==> src/rtl/alu_exec_unit.sv <==
// Execute-stage ALU: single-cycle logic/arithmetic ops plus an iterative
// shift-add multiplier, with valid/ready handshakes on input and output.
module alu_exec_unit #(
  parameter int WIDTH = 32
) (
  input  logic             clk,
  input  logic             rst_n,
  input  logic             in_valid,
  output logic             in_ready,
  input  logic [3:0]       op,
  input  logic [WIDTH-1:0] a,
  input  logic [WIDTH-1:0] b,
  output logic             out_valid,
  input  logic             out_ready,
  output logic [WIDTH-1:0] result,
  output logic             zero,
  output logic             ovf,
  output logic             bad_op
);

  localparam int CW = (WIDTH > 1) ? $clog2(WIDTH) : 1;
  localparam logic [CW-1:0] CNT_LAST = CW'(WIDTH - 1);

  localparam logic [3:0] OP_AND = 4'b0000;
  localparam logic [3:0] OP_OR  = 4'b0001;
  localparam logic [3:0] OP_ADD = 4'b0010;
  localparam logic [3:0] OP_SUB = 4'b0110;
  localparam logic [3:0] OP_SLT = 4'b0111;
  localparam logic [3:0] OP_NOR = 4'b1100;
  localparam logic [3:0] OP_MUL = 4'b1000;

  typedef enum logic [1:0] {S_IDLE, S_MUL, S_DONE} state_t;

  state_t           state_reg, state_next;
  logic [WIDTH-1:0] result_reg, result_next;
  logic             zero_reg, zero_next;
  logic             ovf_reg, ovf_next;
  logic             bad_reg, bad_next;
  logic [WIDTH-1:0] mcand_reg, mcand_next;
  logic [WIDTH-1:0] mplier_reg, mplier_next;
  logic [WIDTH-1:0] acc_reg, acc_next;
  logic [CW-1:0]    cnt_reg, cnt_next;

  logic             accept;
  logic [WIDTH-1:0] alu_res, sum, diff, mul_sum;
  logic             alu_ovf, alu_bad, is_mul;

  assign in_ready  = (state_reg == S_IDLE) | ((state_reg == S_DONE) & out_ready);
  assign accept    = in_valid & in_ready;
  assign out_valid = (state_reg == S_DONE);
  assign result    = result_reg;
  assign zero      = zero_reg;
  assign ovf       = ovf_reg;
  assign bad_op    = bad_reg;

  assign sum     = a + b;
  assign diff    = a - b;
  assign mul_sum = acc_reg + (mplier_reg[0] ? mcand_reg : '0);

  always_comb begin
    alu_res = '0;
    alu_ovf = 1'b0;
    alu_bad = 1'b0;
    is_mul  = 1'b0;
    case (op)
      OP_AND: alu_res = a & b;
      OP_OR:  alu_res = a | b;
      OP_NOR: alu_res = ~(a | b);
      OP_ADD: begin
        alu_res = sum;
        alu_ovf = (a[WIDTH-1] == b[WIDTH-1]) && (sum[WIDTH-1] != a[WIDTH-1]);
      end
      OP_SUB: begin
        alu_res = diff;
        alu_ovf = (a[WIDTH-1] != b[WIDTH-1]) && (diff[WIDTH-1] != a[WIDTH-1]);
      end
      OP_SLT: alu_res = {{(WIDTH-1){1'b0}}, ($signed(a) < $signed(b))};
      OP_MUL: is_mul  = 1'b1;
      default: alu_bad = 1'b1;
    endcase
  end

  always_comb begin
    state_next  = state_reg;
    result_next = result_reg;
    zero_next   = zero_reg;
    ovf_next    = ovf_reg;
    bad_next    = bad_reg;
    mcand_next  = mcand_reg;
    mplier_next = mplier_reg;
    acc_next    = acc_reg;
    cnt_next    = cnt_reg;

    case (state_reg)
      S_MUL: begin
        acc_next    = mul_sum;
        mcand_next  = mcand_reg << 1;
        mplier_next = mplier_reg >> 1;
        cnt_next    = cnt_reg + 1'b1;
        // Always runs the full WIDTH iterations; no early exit on mplier==0.
        if (cnt_reg == CNT_LAST) begin
          state_next  = S_DONE;
          result_next = mul_sum;
          zero_next   = (mul_sum == '0);
          ovf_next    = 1'b0;
          bad_next    = 1'b0;
        end
      end
      S_DONE: begin
        if (out_ready && !in_valid) state_next = S_IDLE;
      end
      default: ;
    endcase

    // Accept overrides the drain-to-IDLE so back-to-back ops stay in DONE.
    if (accept) begin
      if (is_mul) begin
        state_next  = S_MUL;
        mcand_next  = a;
        mplier_next = b;
        acc_next    = '0;
        cnt_next    = '0;
      end else begin
        state_next  = S_DONE;
        result_next = alu_res;
        zero_next   = (alu_res == '0);
        ovf_next    = alu_ovf;
        bad_next    = alu_bad;
      end
    end
  end

  always_ff @(posedge clk or negedge rst_n) begin
    if (!rst_n) begin
      state_reg  <= S_IDLE;
      result_reg <= '0;
      zero_reg   <= 1'b0;
      ovf_reg    <= 1'b0;
      bad_reg    <= 1'b0;
      mcand_reg  <= '0;
      mplier_reg <= '0;
      acc_reg    <= '0;
      cnt_reg    <= '0;
    end else begin
      state_reg  <= state_next;
      result_reg <= result_next;
      zero_reg   <= zero_next;
      ovf_reg    <= ovf_next;
      bad_reg    <= bad_next;
      mcand_reg  <= mcand_next;
      mplier_reg <= mplier_next;
      acc_reg    <= acc_next;
      cnt_reg    <= cnt_next;
    end
  end

endmodule
==> config.mk <==
export PLATFORM = ihp-sg13g2
export DESIGN_NAME = alu_exec_unit
export DESIGN_NICKNAME = d
export VERILOG_FILES = /design/src/rtl/alu_exec_unit.sv
export SDC_FILE = /design/constraint.sdc
export NUM_CORES = 1
export LEC_CHECK = 0
export BUFFER_PORTS_ARGS = -buffer_cell sg13g2_buf_4
export CORE_AREA = 25 25 272 275
export CTS_CLUSTER_SIZE = 8
export DETAILED_ROUTE_END_ITERATION = 10
export DIE_AREA = 0 0 297 300
export GPL_TIMING_DRIVEN = 0
export PLACE_DENSITY_LB_ADDON = 0.1
export SETUP_SLACK_MARGIN = 0.2
export SLEW_MARGIN = 25
export SYNTH_ARGS = -nofsm -noshare
export SYNTH_HDL_FRONTEND = slang
export SYNTH_SLANG_ARGS = --single-unit
==> constraint.sdc <==
create_clock -name clk -period 4.4 [get_ports clk]
set_input_delay 0.22 -clock clk [delete_from_list [all_inputs] [get_ports clk]]
set_output_delay 0.22 -clock clk [all_outputs]
set_load 0.05 [all_outputs]
* After elaboration in Yosys (flattened, before gate mapping)
Index checks and enable logic that the tools add are counted.
Operators by class: add/sub/neg operators 4, $mul 0, divide/modulo/power cells 0, magnitude comparators 1, eq/ne operators 15, shift operators 0, multiplexer cells 38, bitwise operators 6, reduce and logical (&&, ||, !) cells 11
Operators with widths (count):
- 32-bit 2-to-1 mux | 14
- 32-bit one-hot mux with 6 select lines | 1
- 32-bit adder | 2
- 32-bit logical NOT | 2
- 32-bit AND | 1
- 32-bit < comparator | 1
- 32-bit NOT | 1
- 32-bit bitwise OR | 1
- 32-bit subtractor | 1
- 5-bit 2-to-1 mux | 3
- 1-bit 2-to-1 mux | 14
- 4-bit by 3-bit == test with 1-bit output, second input constant | 2
- 4-bit == test, second input constant | 2
- 2-bit 2-to-1 mux | 4
- 7-bit OR reduction | 1
- 5-bit by 1-bit adder with 5-bit output, second input constant | 1
- 5-bit == test, second input constant | 1
- 4-bit by 1-bit == test with 1-bit output, second input constant | 1
- 4-bit by 2-bit == test with 1-bit output, second input constant | 1
- 4-bit logical NOT | 1
- 2-bit one-hot mux with 2 select lines | 1
- 1-bit logical AND | 3
- 1-bit inequality test | 3
- 3-bit by 1-bit inequality test with 1-bit output, second input constant | 1
- 11 further kinds | 12
Storage, ports and cells: register bits 138, bits in latches 0, RAM bits 0, ROM bits 0, word-level logic and storage cells 84, memories 0

* Depth between registers and ports, before layout
Gate-level depths: netlist (run 1).
depth after elaboration 7, depth in mapped cells 28

* Least setup slack after synthesis (run 1)
OpenSTA, ideal clock, no wires.
path type register to register, start reg acc_reg[3], end reg zero_reg, in the netlist zero, setup time 128 ps, arrival time 2851 ps, required time 4272 ps, path slack 1421 ps, cell stages (with the launch flop) 29, cells stage by stage dfrbpq_1 > buf_8 > buf_16 > a22oi_1 > nand3_1 > a221oi_1 > buf_4 > nor3_1 > or3_1 > buf_1 > a221oi_1 > buf_2 > o21ai_1 > o21ai_1 > o21ai_1 > buf_1 > a221oi_1 > o21ai_1 > buf_2 > nor3_1 > or4_1 > buf_2 > inv_1 > o21ai_1 > a21oi_1 > xor2_1 > or4_1 > or4_1 > o21ai_1
On the way: word-level cells in the longest chain between the ends 6
RTL lines:
- from (decl) | line 41 | logic [WIDTH-1:0] acc_reg, acc_next;
- from (signal assigned) | line 152 | acc_reg <= acc_next;
- 32-bit adder * | line 58 | assign mul_sum = acc_reg + (mplier_reg[0] ? mcand_reg : '0);
- 32-bit logical NOT * | line 104 | zero_next = (mul_sum == '0);
- 1-bit 2-to-1 mux * | line 101 | if (cnt_reg == CNT_LAST) begin
- 1-bit 2-to-1 mux * | line 94 | case (state_reg)
- 1-bit 2-to-1 mux | line 117 | if (is_mul) begin
- 1-bit 2-to-1 mux * | line 116 | if (accept) begin
- via zero_next | line 36 | logic zero_reg, zero_next;
- to (signal assigned) | line 147 | zero_reg <= zero_next;
- to (decl) | line 36
Mark *: on every way through the listed nets, which the timed path passes. The rest lies on a longest branch. A chain may end at the register's enable or synchronous reset.

* Final worst setup path (run 1)
start reg mcand_reg[3], end reg result_reg[30], in the netlist result[30]
On the way: word-level cells in the longest chain between the ends 6
RTL lines:
- from (decl) | line 39 | logic [WIDTH-1:0] mcand_reg, mcand_next;
- from (signal assigned) | line 150 | mcand_reg <= mcand_next;
- 32-bit 2-to-1 mux * | line 58
- 32-bit adder * | line 58
- 32-bit 2-to-1 mux * | line 101
- 32-bit 2-to-1 mux * | line 94
- 32-bit 2-to-1 mux | line 117
- 32-bit 2-to-1 mux * | line 116
- via result_next[30] | line 35 | logic [WIDTH-1:0] result_reg, result_next;
- to (signal assigned) | line 146 | result_reg <= result_next;
- to (decl) | line 35
Marked as above.

==> impl_results.md, run 1 <==
* Outcome: complete, but fails checks
* Failing checks: fanout limit
* Post-DP HPWL at between 60 and 70 mm
* Clock Latency Late Sink at approximately 380 ps
* Cts bufs inserted at between 40 and 50
* Port bufs at between 40 and 50
* Io pins at between 100 and 150
* Drt pass-1 iters at 5
* Unrepaired setup endpoints after global routing: false
* CTS tree: done
* CTS Root Cell: buf_8
* Fmax at 0.267 GHz
* Setup slack, reg-to-reg at 650 ps
* Max VDD drop at between 0.015 and 0.02 V
* WL final at ~76 mm
* Leakage Power at between 2 and 2.5 uW
* Largest family of logic cells by synthesized area: simple AND/OR/NAND/NOR gates
* Die width at around 300 um
* Tap cells at 0
* Most common cell after layout, fill and taps aside: buf_1
* WL/cell at between 30 and 40 um
* Fraction of layout cells with a size suffix above 1 at 8.37%
* Setup crit start kind: register
* Critical Path AT at ~4000 ps
* Worst hold path class: primary input to register
* Post-Syn Area per Cell at about 12 um2
* Endpoint type of the worst setup path: register
* Hold Startpoint: a[1]
* Min Tclk post-route at between 3000 and 4000 ps
* Global placer's final weighted congestion at approximately 0.49
* Syn Std Cell Area at 24700 um2
* Worst path slowest cell: xor2_1
* Main synth FF type: dfrbpq_1
* H-tree depth at 5
* Hold-fix buffer count after cts at 0
* CP max FO at 8
* Crit Path Class: register to register
* # diodes at 0
* Worst Tran Pin Value at 391 ps
* Mux contribution to synthesized area at between 1.5 and 2%
* Setup Buffers After CTS at 0
* First-pass GRT wire length at 112 mm
* Die area at ~89000 um2
* Compound-Gate Fraction of Synth Area at between 20 and 25%
* Post-route antenna net violation count at 0
* Area grow syn2layout at 13.8%
* Mapped Cells at slightly above 2000
* Vias in the first global route at 14906
* Post-synth net total at roughly 2100
* XOR/XNOR share of the synthesized area at around 6.2%
* Post-synthesis simple-gate area fraction at ~28%
* Initial core utilization at between 40% and 50%
* Yosys reg bits at between 100 and 150
* Worst slew margin at between 80% and 90%
* Most frequent cells in the layout: buf_1, nand2_1, o21ai_1, nor2_1, dfrbpq_1
* Register area share after synthesis at 27.4%
* Pins over their slew limit at 0
* Iter 0 DRT Violations at ~1100
* Worst path max stage delay at 250 ps
* Final setup viols at 0
* Yosys warnings at 1
* Routed vias at between 15000 and 20000
* Max-fanout violation count at 1
* Final #Nets at roughly 2400
* Crit path from: mcand_reg[3]$_DFF_PN0_
* # DRC at 0
* Via density at between 6 and 7
* CP required at 4650 ps
* Hold Fails Final Rpt at 0
* Gr ovfl total at 0
* Site Rows at 65
* Area of the core at approximately 61000 um2
* Core Util, Final at roughly 46%
* Die height at about 300 um
* GRT Util Overall at 11.0%
* Cell variety after synth at 36
* Clock sinks at ~140
* Max-cap violation count at 0
* # resized after CTS at 0
* Setup TNS at 0 ps
* Worst-path clk slew at around 30 ps
* FF-to-FF Start: mcand_reg[3]$_DFF_PN0_
* Initial antenna violation count at 0
* Largest net degree at the start of global routing at 17
* Clk buf depth at 3
* Clock skew at roughly 11 ps
* PwrDens at 253 nW/um2
* Period utilisation layout at 85.2%
==> through the flow <==
step / hold slack, ps / worst slack [ps] / instances / cell area, um2 / total power, uW
floorplan: 266 / 1420 / 2050 / 24700 / 4450
global placement: 279 / 746 / 2096 / 25300 / 5260
detailed placement: 282 / 584 / 2259 / 26500 / 5480
CTS: 19.0 / 639 / 2318 / 28100 / 7100
global route: 23.8 / 310 / 2318 / 28100 / 7470
finish: 47.4 / 653 / 2318 / 28100 / 7100
==> critical path: cells and delay by family (launching register included) <==
kind / cells / cell delay [ps]
compound gates: 14 / 1760
flops: 1 / 190
xor+xnor: 1 / 250
buf+inv: 7 / 770
simple gates: 5 / 640
==> area by class of cell <==
class / count / area, um2
Buffer: 262 / 2320
Sequential cell: 138 / 6760
Timing Repair Buffer: 209 / 1850
Clock inverter: 10 / 54.4
Fill cell: 3861 / 32400
Inverter: 97 / 533
Clock buffer: 49 / 1500
Multi-Input combinational cell: 1553 / 15000
==> path summary, 6_finish.rpt <==
check                                            to  depth (start not counted)
min in group asynchronous  mplier_reg[27]$_DFF_PN0_                          2
hold reg to reg             mplier_reg[5]$_DFF_PN0_                          2
max in group asynchronous       result[5]$_DFF_PN0_                          5
setup reg to reg               result[30]$_DFF_PN0_                         27
setup / recovery               result[30]$_DFF_PN0_                         27
hold / removal               mcand_reg[1]$_DFF_PN0_                          3
==> power by group <==
group | internal, uW | total, uW | switching [uW]
Sequential | 2410 | 2590 | 175
Clock | 1090 | 1610 | 521
Combinational | 1050 | 2900 | 1850
==> synthesized netlist by cell type, types with 45 or more instances <==
master    instances  area (um2)
a21o_1           47         597
xnor2_1          71        1030
nor3_1           51         463
nand2_1         329        2390
dfrbpq_1        138        6760
buf_1           182        1320
buf_2            49         445
inv_1            94         512
nand2b_1         47         426
nand3_1          88         798
a221oi_1         56         813
nor2_1          140        1020
a22oi_1         126        1370
a21oi_1         130        1180
o21ai_1         222        2010
and2_1           45         408
==> cell families (layout without fill, tap and decap cells) <==
logic type,Yosys count,in the layout
XOR/XNOR,106,106
AND/OR/NAND/NOR,834,834
flip-flops,138,138
buffers and inverters,359,627
multiplexers,26,26
AO/OA/AOI/OAI,587,587
==> routing by layer <==
metal / track usage [%] / wire length (um) / share of wire, %
Metal4: 1.33 / 5670 / 7.4
Metal3: 17.0 / 33000 / 43
Metal5: 0.0383 / 216 / 0.28
Metal2: 27.0 / 37600 / 49
(Power assumes the default switching activity.)
==> run 2: changes to the inputs <==
--- a/config.mk
+++ b/config.mk
@@ -6,10 +6,10 @@
 export NUM_CORES = 1
 export LEC_CHECK = 0
 export BUFFER_PORTS_ARGS = -buffer_cell sg13g2_buf_4
-export CORE_AREA = 25 25 272 275
+export CORE_AREA = 25 25 373 203
 export CTS_CLUSTER_SIZE = 8
 export DETAILED_ROUTE_END_ITERATION = 10
-export DIE_AREA = 0 0 297 300
+export DIE_AREA = 0 0 398 228
 export GPL_TIMING_DRIVEN = 0
 export PLACE_DENSITY_LB_ADDON = 0.1
 export SETUP_SLACK_MARGIN = 0.2
==> impl_results.md, run 2 (synthesis gave the netlist of run 1 again) <==
* Io pins at 109 (unchanged)
* Setup crit start kind: register
* Area grow syn2layout at 16.8%
* CTS Root Cell: buf_16
* Post-route antenna net violation count at 0 (unchanged)
* Fraction of layout cells with a size suffix above 1 at 8.41% (+0.040 points)
* Failing checks: fanout limit
* Worst Tran Pin Value at 544 ps (+153 ps)
* DRT Metal2 WL at 33.3 mm (-11%)
* Pins over their slew limit at 0 (unchanged)
* H-tree depth at 5 (unchanged)
* Initial antenna violation count at 0 (unchanged)
* WL/cell at 35.1 um (+6.4%)
* CTS tree: done
* GRT Util Overall at 11.5% (+0.48 points)
* Post-DP Area at 26500 um2 (about the same)
* Die area at 90700 um2 (+1.8%)
* Hold-fix buffer count after cts at 0 (unchanged)
* Sequential Power Share at 33.2% (-3.3 points)
* Max-fanout violation count at 1 (unchanged)
* Leakage Power at 2.12 uW (-1.2%)
* Post-DP HPWL at 67.5 mm (+6.6%)
* Tap cells at 0 (unchanged)
* Critical Path AT at 4120 ps (+120 ps)
* Site Rows at 46 (-29%)
* Worst path slowest cell: buf_1
* Unrepaired setup endpoints after global routing: false
* Vias in the first global route at 15662 (+5.1%)
* Switch share at 34.9% (-0.96 points)
* PwrDens at 272 nW/um2 (+7.3%)
* Worst slew margin at 78.3% (-6.1 points)
* Period utilisation layout at 90.0% (+4.9 points)
* Max-cap violation count at 0 (unchanged)
* # resized after CTS at 0 (unchanged)
* Top Layer Used: Metal5
* Fmax at 0.252 GHz (-5.4%)
* Metal3 Routed Length at 44.6 mm (+35%)
* Outcome: complete, but fails checks
* Crit Path Class: register to register
* First-pass GRT wire length at 119 mm (+6.2%)
* Core Util, Final at 47.7% (+1.3 points)
* Most common cell after layout, fill and taps aside: buf_1
* Iter 0 DRT Violations at 987 (-8.4%)
* Cts bufs inserted at 49 (unchanged)
* Hold Fails Final Rpt at 0 (unchanged)
* Clock Latency Late Sink at 300 ps (-80 ps)
* Clock sinks at 138 (unchanged)
* P_sw at 2730 uW (+7.2%)
* # DRC at 0 (unchanged)
* Clk buf depth at 3 (unchanged)
* Routed vias at 15486 (-0.49%)
* Cells on worst reg2reg path at 19 (-30%)
* Endpoint type of the worst setup path: register
* Die height at 228 um (-24%)
* Clock skew at 9.42 ps (-1.84 ps)
* Via density at 6.68 (-0.53%)
* # diodes at 0 (unchanged)
* Die width at 398 um (+34%)
* Gr ovfl total at 0 (unchanged)
* Worst path max stage delay at 290 ps (+40 ps)
* Global placer's final weighted congestion at 0.500 (+2.0%)
* Initial core utilization at 40.8% (+0.050 points)
* Area of the core at 60400 um2 (-0.12%)
* Design Area, Final at 28800 um2 (+2.6%)
* Worst hold path class: primary input to register
* Worst-path clk slew at 20 ps (about the same)
* Worst Hold Path Cells at 3 (unchanged)
* Final #Nets at 2383 (+0.042%)
* Final setup viols at 0 (unchanged)
* DR WL Metal4 at 2.98 mm (-48%)
* Port bufs at 46 (unchanged)
* Min Tclk post-route at 3960 ps (+214 ps)
* Most frequent cells in the layout: buf_1, nand2_1, o21ai_1, nor2_1, dfrbpq_1
* CP required at 4560 ps (-90 ps)
* Pint at 5090 uW (+12%)
* CP max FO at 8 (unchanged)
* Combinational cell fraction of total power at 38.1% (-2.8 points)
* Max VDD drop at 0.00444 V (-71%)
* Setup Buffers After CTS at 0 (unchanged)
* Critical path, cell by cell: buf_4 -> buf_2 -> buf_1 -> buf_4 -> buf_1 -> buf_1 -> buf_1 -> nand2_1 -> xor2_1 -> xnor2_1 -> nor4_1 -> nand3_1 -> or4_1 -> nor4_1 -> nand4_1 -> or4_1 -> or4_1 -> or4_1 -> o21ai_1
* WL final at 81.4 mm (+6.4%)
* Clock Power Share at 28.7% (+6.1 points)
* Largest net degree at the start of global routing at 17 (unchanged)
* Drt pass-1 iters at 5 (unchanged)
* Setup TNS at 0 ps (unchanged)
-- run 2: cell count changes in the layout (fill, tap and decap cells not counted) --
cell,before,now
buf_16,17,50
buf_2,49,50
buf_8,41,8
-- run 2: final cells by class --
cell class	count	area, um2
buffer	262	2320
clock buffer	49	2220
clock inverter	10	54.4
fill	3791	31600
inverter	97	533
multi-input combinational	1553	15000
sequential	138	6760
timing repair buffer	210	1860
-- run 2: path summary, 6_finish.rpt --
check | startpoint | to | slack [ps]
worst max-delay path | mplier_reg[0]$_DFF_PN0_ | zero$_DFF_PN0_ | 440
min in group asynchronous | rst_n | mcand_reg[9]$_DFF_PN0_ | 600
worst max register to register | mplier_reg[0]$_DFF_PN0_ | zero$_DFF_PN0_ | 440
worst min-delay path | b[5] | mplier_reg[5]$_DFF_PN0_ | 130
max in group asynchronous | rst_n | acc_reg[30]$_DFF_PN0_ | 2970
worst min register to register | mplier_reg[24]$_DFF_PN0_ | mplier_reg[24]$_DFF_PN0_ | 280
-- run 2: power by group through the flow --
stage / combinational [uW] / sequential [uW] / clock [uW]
4_1_cts: 2930 / 2600 / 2240
6_report: 2980 / 2590 / 2250
3_5_place_dp: 2910 / 2610 / 0
3_3_place_gp: 2690 / 2600 / 0
2_1_floorplan: 1710 / 2740 / 0
5_1_grt: 3220 / 2630 / 2310
-- run 2: metrics by stage --
stage               worst slack, ps  instances  total power (uW)  hold WS, ps
finish                          439       2319              7820          126
detailed placement              460       2258              5520          280
global placement                687       2096              5300          276
global route                    234       2319              8160          106
CTS                             467       2317              7770         71.4
floorplan                      1420       2050              4450          266
-- run 2: routing by layer --
layer	up-vias	global-route usage, %
Metal1	7635	-
Metal2	7272	22.1
Metal3	546	23.3
Metal4	33	0.272
Metal5	-	0.130
-- run 2: worst max-delay path: cells and delay by family, from the launching register on --
family / cells / cell delay [ps]
compound gates: 1 / 100
xor+xnor: 2 / 410
buf+inv: 7 / 1390
flops: 1 / 180
simple gates: 9 / 1740
==> run 3: changes to the inputs <==
--- a/config.mk
+++ b/config.mk
@@ -7,11 +7,11 @@
 export LEC_CHECK = 0
 export BUFFER_PORTS_ARGS = -buffer_cell sg13g2_buf_4
 export CORE_AREA = 25 25 373 203
+export CTS_CLUSTER_DIAMETER = 120
 export CTS_CLUSTER_SIZE = 8
 export DETAILED_ROUTE_END_ITERATION = 10
 export DIE_AREA = 0 0 398 228
 export GPL_TIMING_DRIVEN = 0
-export PLACE_DENSITY_LB_ADDON = 0.1
 export SETUP_SLACK_MARGIN = 0.2
 export SLEW_MARGIN = 25
 export SYNTH_ARGS = -nofsm -noshare
==> impl_results.md, run 3 (synthesis gave the netlist of run 1 again) <==
* Crit Path Class: register to register
* # diodes at 0 (unchanged)
* Worst Hold Path Cells at 3 (unchanged)
* H-tree depth at 5 (unchanged)
* Max-cap violation count at 0 (unchanged)
* CP required at 4560 ps (about the same)
* Die area at 90700 um2 (unchanged)
* P_sw at 2740 uW (+0.38%)
* Critical Path AT at 4030 ps (-90 ps)
* Max VDD drop at 0.00813 V (+83%)
* Routed vias at 15811 (+2.1%)
* CTS Root Cell: buf_16
* Pins over their slew limit at 0 (unchanged)
* # resized after CTS at 0 (unchanged)
* Clock Latency Late Sink at 300 ps (about the same)
* Area grow syn2layout at 16.7% (about the same)
* Tap cells at 0 (unchanged)
* Initial antenna violation count at 0 (unchanged)
* Iter 0 DRT Violations at 1114 (+13%)
* Hold-fix buffer count after cts at 0 (unchanged)
* Max-fanout violation count at 1 (unchanged)
* Pre-CTS setup slack at 495 ps (+34.0 ps)
* Vias in the first global route at 15540 (-0.78%)
* CTS tree: done
* Setup slack, reg-to-reg at 530 ps (+90 ps)
* DRT Metal2 WL at 32.7 mm (-1.7%)
* Area of the core at 60400 um2 (unchanged)
* # DRC at 0 (unchanged)
* Initial core utilization at 40.8% (unchanged)
* Cts bufs inserted at 49 (unchanged)
* Worst Tran Pin Value at 428 ps (-116 ps)
* First-pass GRT wire length at 117 mm (-1.3%)
* Endpoint type of the worst setup path: register
* Min Tclk post-route at 3870 ps (-91.8 ps)
* FF-to-FF Start: mplier_reg[0]$_DFF_PN0_
* Global placer's final weighted congestion at 0.535 (+6.9%)
* Period utilisation layout at 87.9% (-2.1 points)
* Sequential Power Share at 33.1% (about the same)
* Final WS setup at 531 ps (+91.8 ps)
* Cells on worst reg2reg path at 20 (+1)
* GRT Util Overall at 11.3% (-0.25 points)
* Fmax at 0.258 GHz (+2.4%)
* Clock sinks at 138 (unchanged)
* Clock Power Share at 28.6% (about the same)
* Failing checks: fanout limit
* Final #Nets at 2381 (-0.084%)
* Fraction of layout cells with a size suffix above 1 at 8.37% (-0.036 points)
* Worst r2r dst: zero$_DFF_PN0_
* PwrDens at 272 nW/um2 (+0.19%)
* Io pins at 109 (unchanged)
* Hold Crit Endpoint: mplier_reg[10]$_DFF_PN0_
* Final setup viols at 0 (unchanged)
* Post-route antenna net violation count at 0 (unchanged)
* Hold Fails Final Rpt at 0 (unchanged)
* Gr ovfl total at 0 (unchanged)
* Leakage Power at 2.14 uW (+0.86%)
* Hold Startpoint: b[10]
* Worst hold path class: primary input to register
* DR WL Metal4 at 4.00 mm (+34%)
* Drt pass-1 iters at 5 (unchanged)
* Port bufs at 46 (unchanged)
* Setup TNS at 0 ps (unchanged)
* Site Rows at 46 (unchanged)
* Setup Buffers After CTS at 0 (unchanged)
* Switch share at 35.0% (+0.086 points)
* Pint at 5090 uW (about the same)
* Worst-path clk slew at 20 ps (about the same)
* Die height at 228 um (unchanged)
* Largest net degree at the start of global routing at 17 (unchanged)
* Most common cell after layout, fill and taps aside: buf_1
* Unrepaired setup endpoints after global routing: false
* Setup crit start kind: register
* Clk buf depth at 3 (unchanged)
* Outcome: complete, but fails checks
* Clock skew at 11.0 ps (+1.54 ps)
* WL/cell at 34.6 um (-1.3%)
* WL final at 80.2 mm (-1.4%)
* Most frequent cells in the layout: buf_1, nand2_1, o21ai_1, nor2_1, dfrbpq_1
* Metal3 Routed Length at 42.6 mm (-4.5%)
* Die width at 398 um (unchanged)
* CP max FO at 8 (unchanged)
* Via density at 6.82 (+2.2%)
* Combinational cell fraction of total power at 38.2% (about the same)
* Post-DP HPWL at 66.1 mm (-2.1%)
* Worst slew margin at 82.9% (+4.6 points)
==> run 3: through the flow <==
stage                     utilization, %  total power [uW]  cells  hold WS (ps)  cell area (um2)
after floorplan                        -              4450   2050           266            24700
after global placement              41.9              5260   2096           276            25300
after detailed placement            43.9              5510   2258           281            26500
after CTS                           47.6              7770   2317          79.8            28800
after global routing                47.6              8150   2317          94.1            28800
final                               47.6              7830   2317           131            28800
==> run 3: worst max-delay path by stage <==
stage                                 start                   end  slack, ps
finish              mplier_reg[0]$_DFF_PN0_        zero$_DFF_PN0_        530
global route         mcand_reg[3]$_DFF_PN0_  result[30]$_DFF_PN0_        290
CTS                    acc_reg[3]$_DFF_PN0_  result[30]$_DFF_PN0_        590
detailed placement                     b[0]        zero$_DFF_PN0_        490
global placement                       a[0]        zero$_DFF_PN0_        740
floorplan              acc_reg[3]$_DFF_PN0_        zero$_DFF_PN0_       1420
==> run 3: power by group through the flow <==
stage               clock [uW]  combinational (uW)  sequential, uW
floorplan                    0                1710            2740
global placement             0                2660            2600
detailed placement           0                2910            2610
CTS                       2240                2930            2600
global route              2310                3220            2630
finish                    2240                2990            2590
==> run 3: critical path: stages (launching register included) <==
cell and delay [ps]:
dfrbpq_1 170, buf_4 110, buf_2 90, buf_1 210
buf_4 180, buf_1 230, buf_1 210, buf_1 260
nand2_1 110, xnor2_1 170, nor4_1 230, nand3_1 120
nor4_1 250, nand3_1 190, or4_1 240, nor4_1 140
nand4_1 190, or4_1 200, or4_1 170, or4_1 170
o21ai_1 80
==> run 3: area by class of cell <==
type / count / area (um2)
Sequential cell: 138 / 6760
Multi-Input combinational cell: 1553 / 15000
Clock buffer: 49 / 2220
Timing Repair Buffer: 208 / 1840
Inverter: 97 / 533
Buffer: 262 / 2320
Fill cell: 3714 / 31600
Clock inverter: 10 / 54.4
==> run 3: per-layer routing <==
| metal | vias up | track usage [%] | part of all wire [%] |
|---|---|---|---|
| Metal2 | 7379 | 22.2 | 41 |
| Metal1 | 7628 | - | - |
| Metal3 | 743 | 22.0 | 53 |
| Metal4 | 61 | 0.469 | 5.0 |
| Metal5 | - | 0.308 | 1.1 |
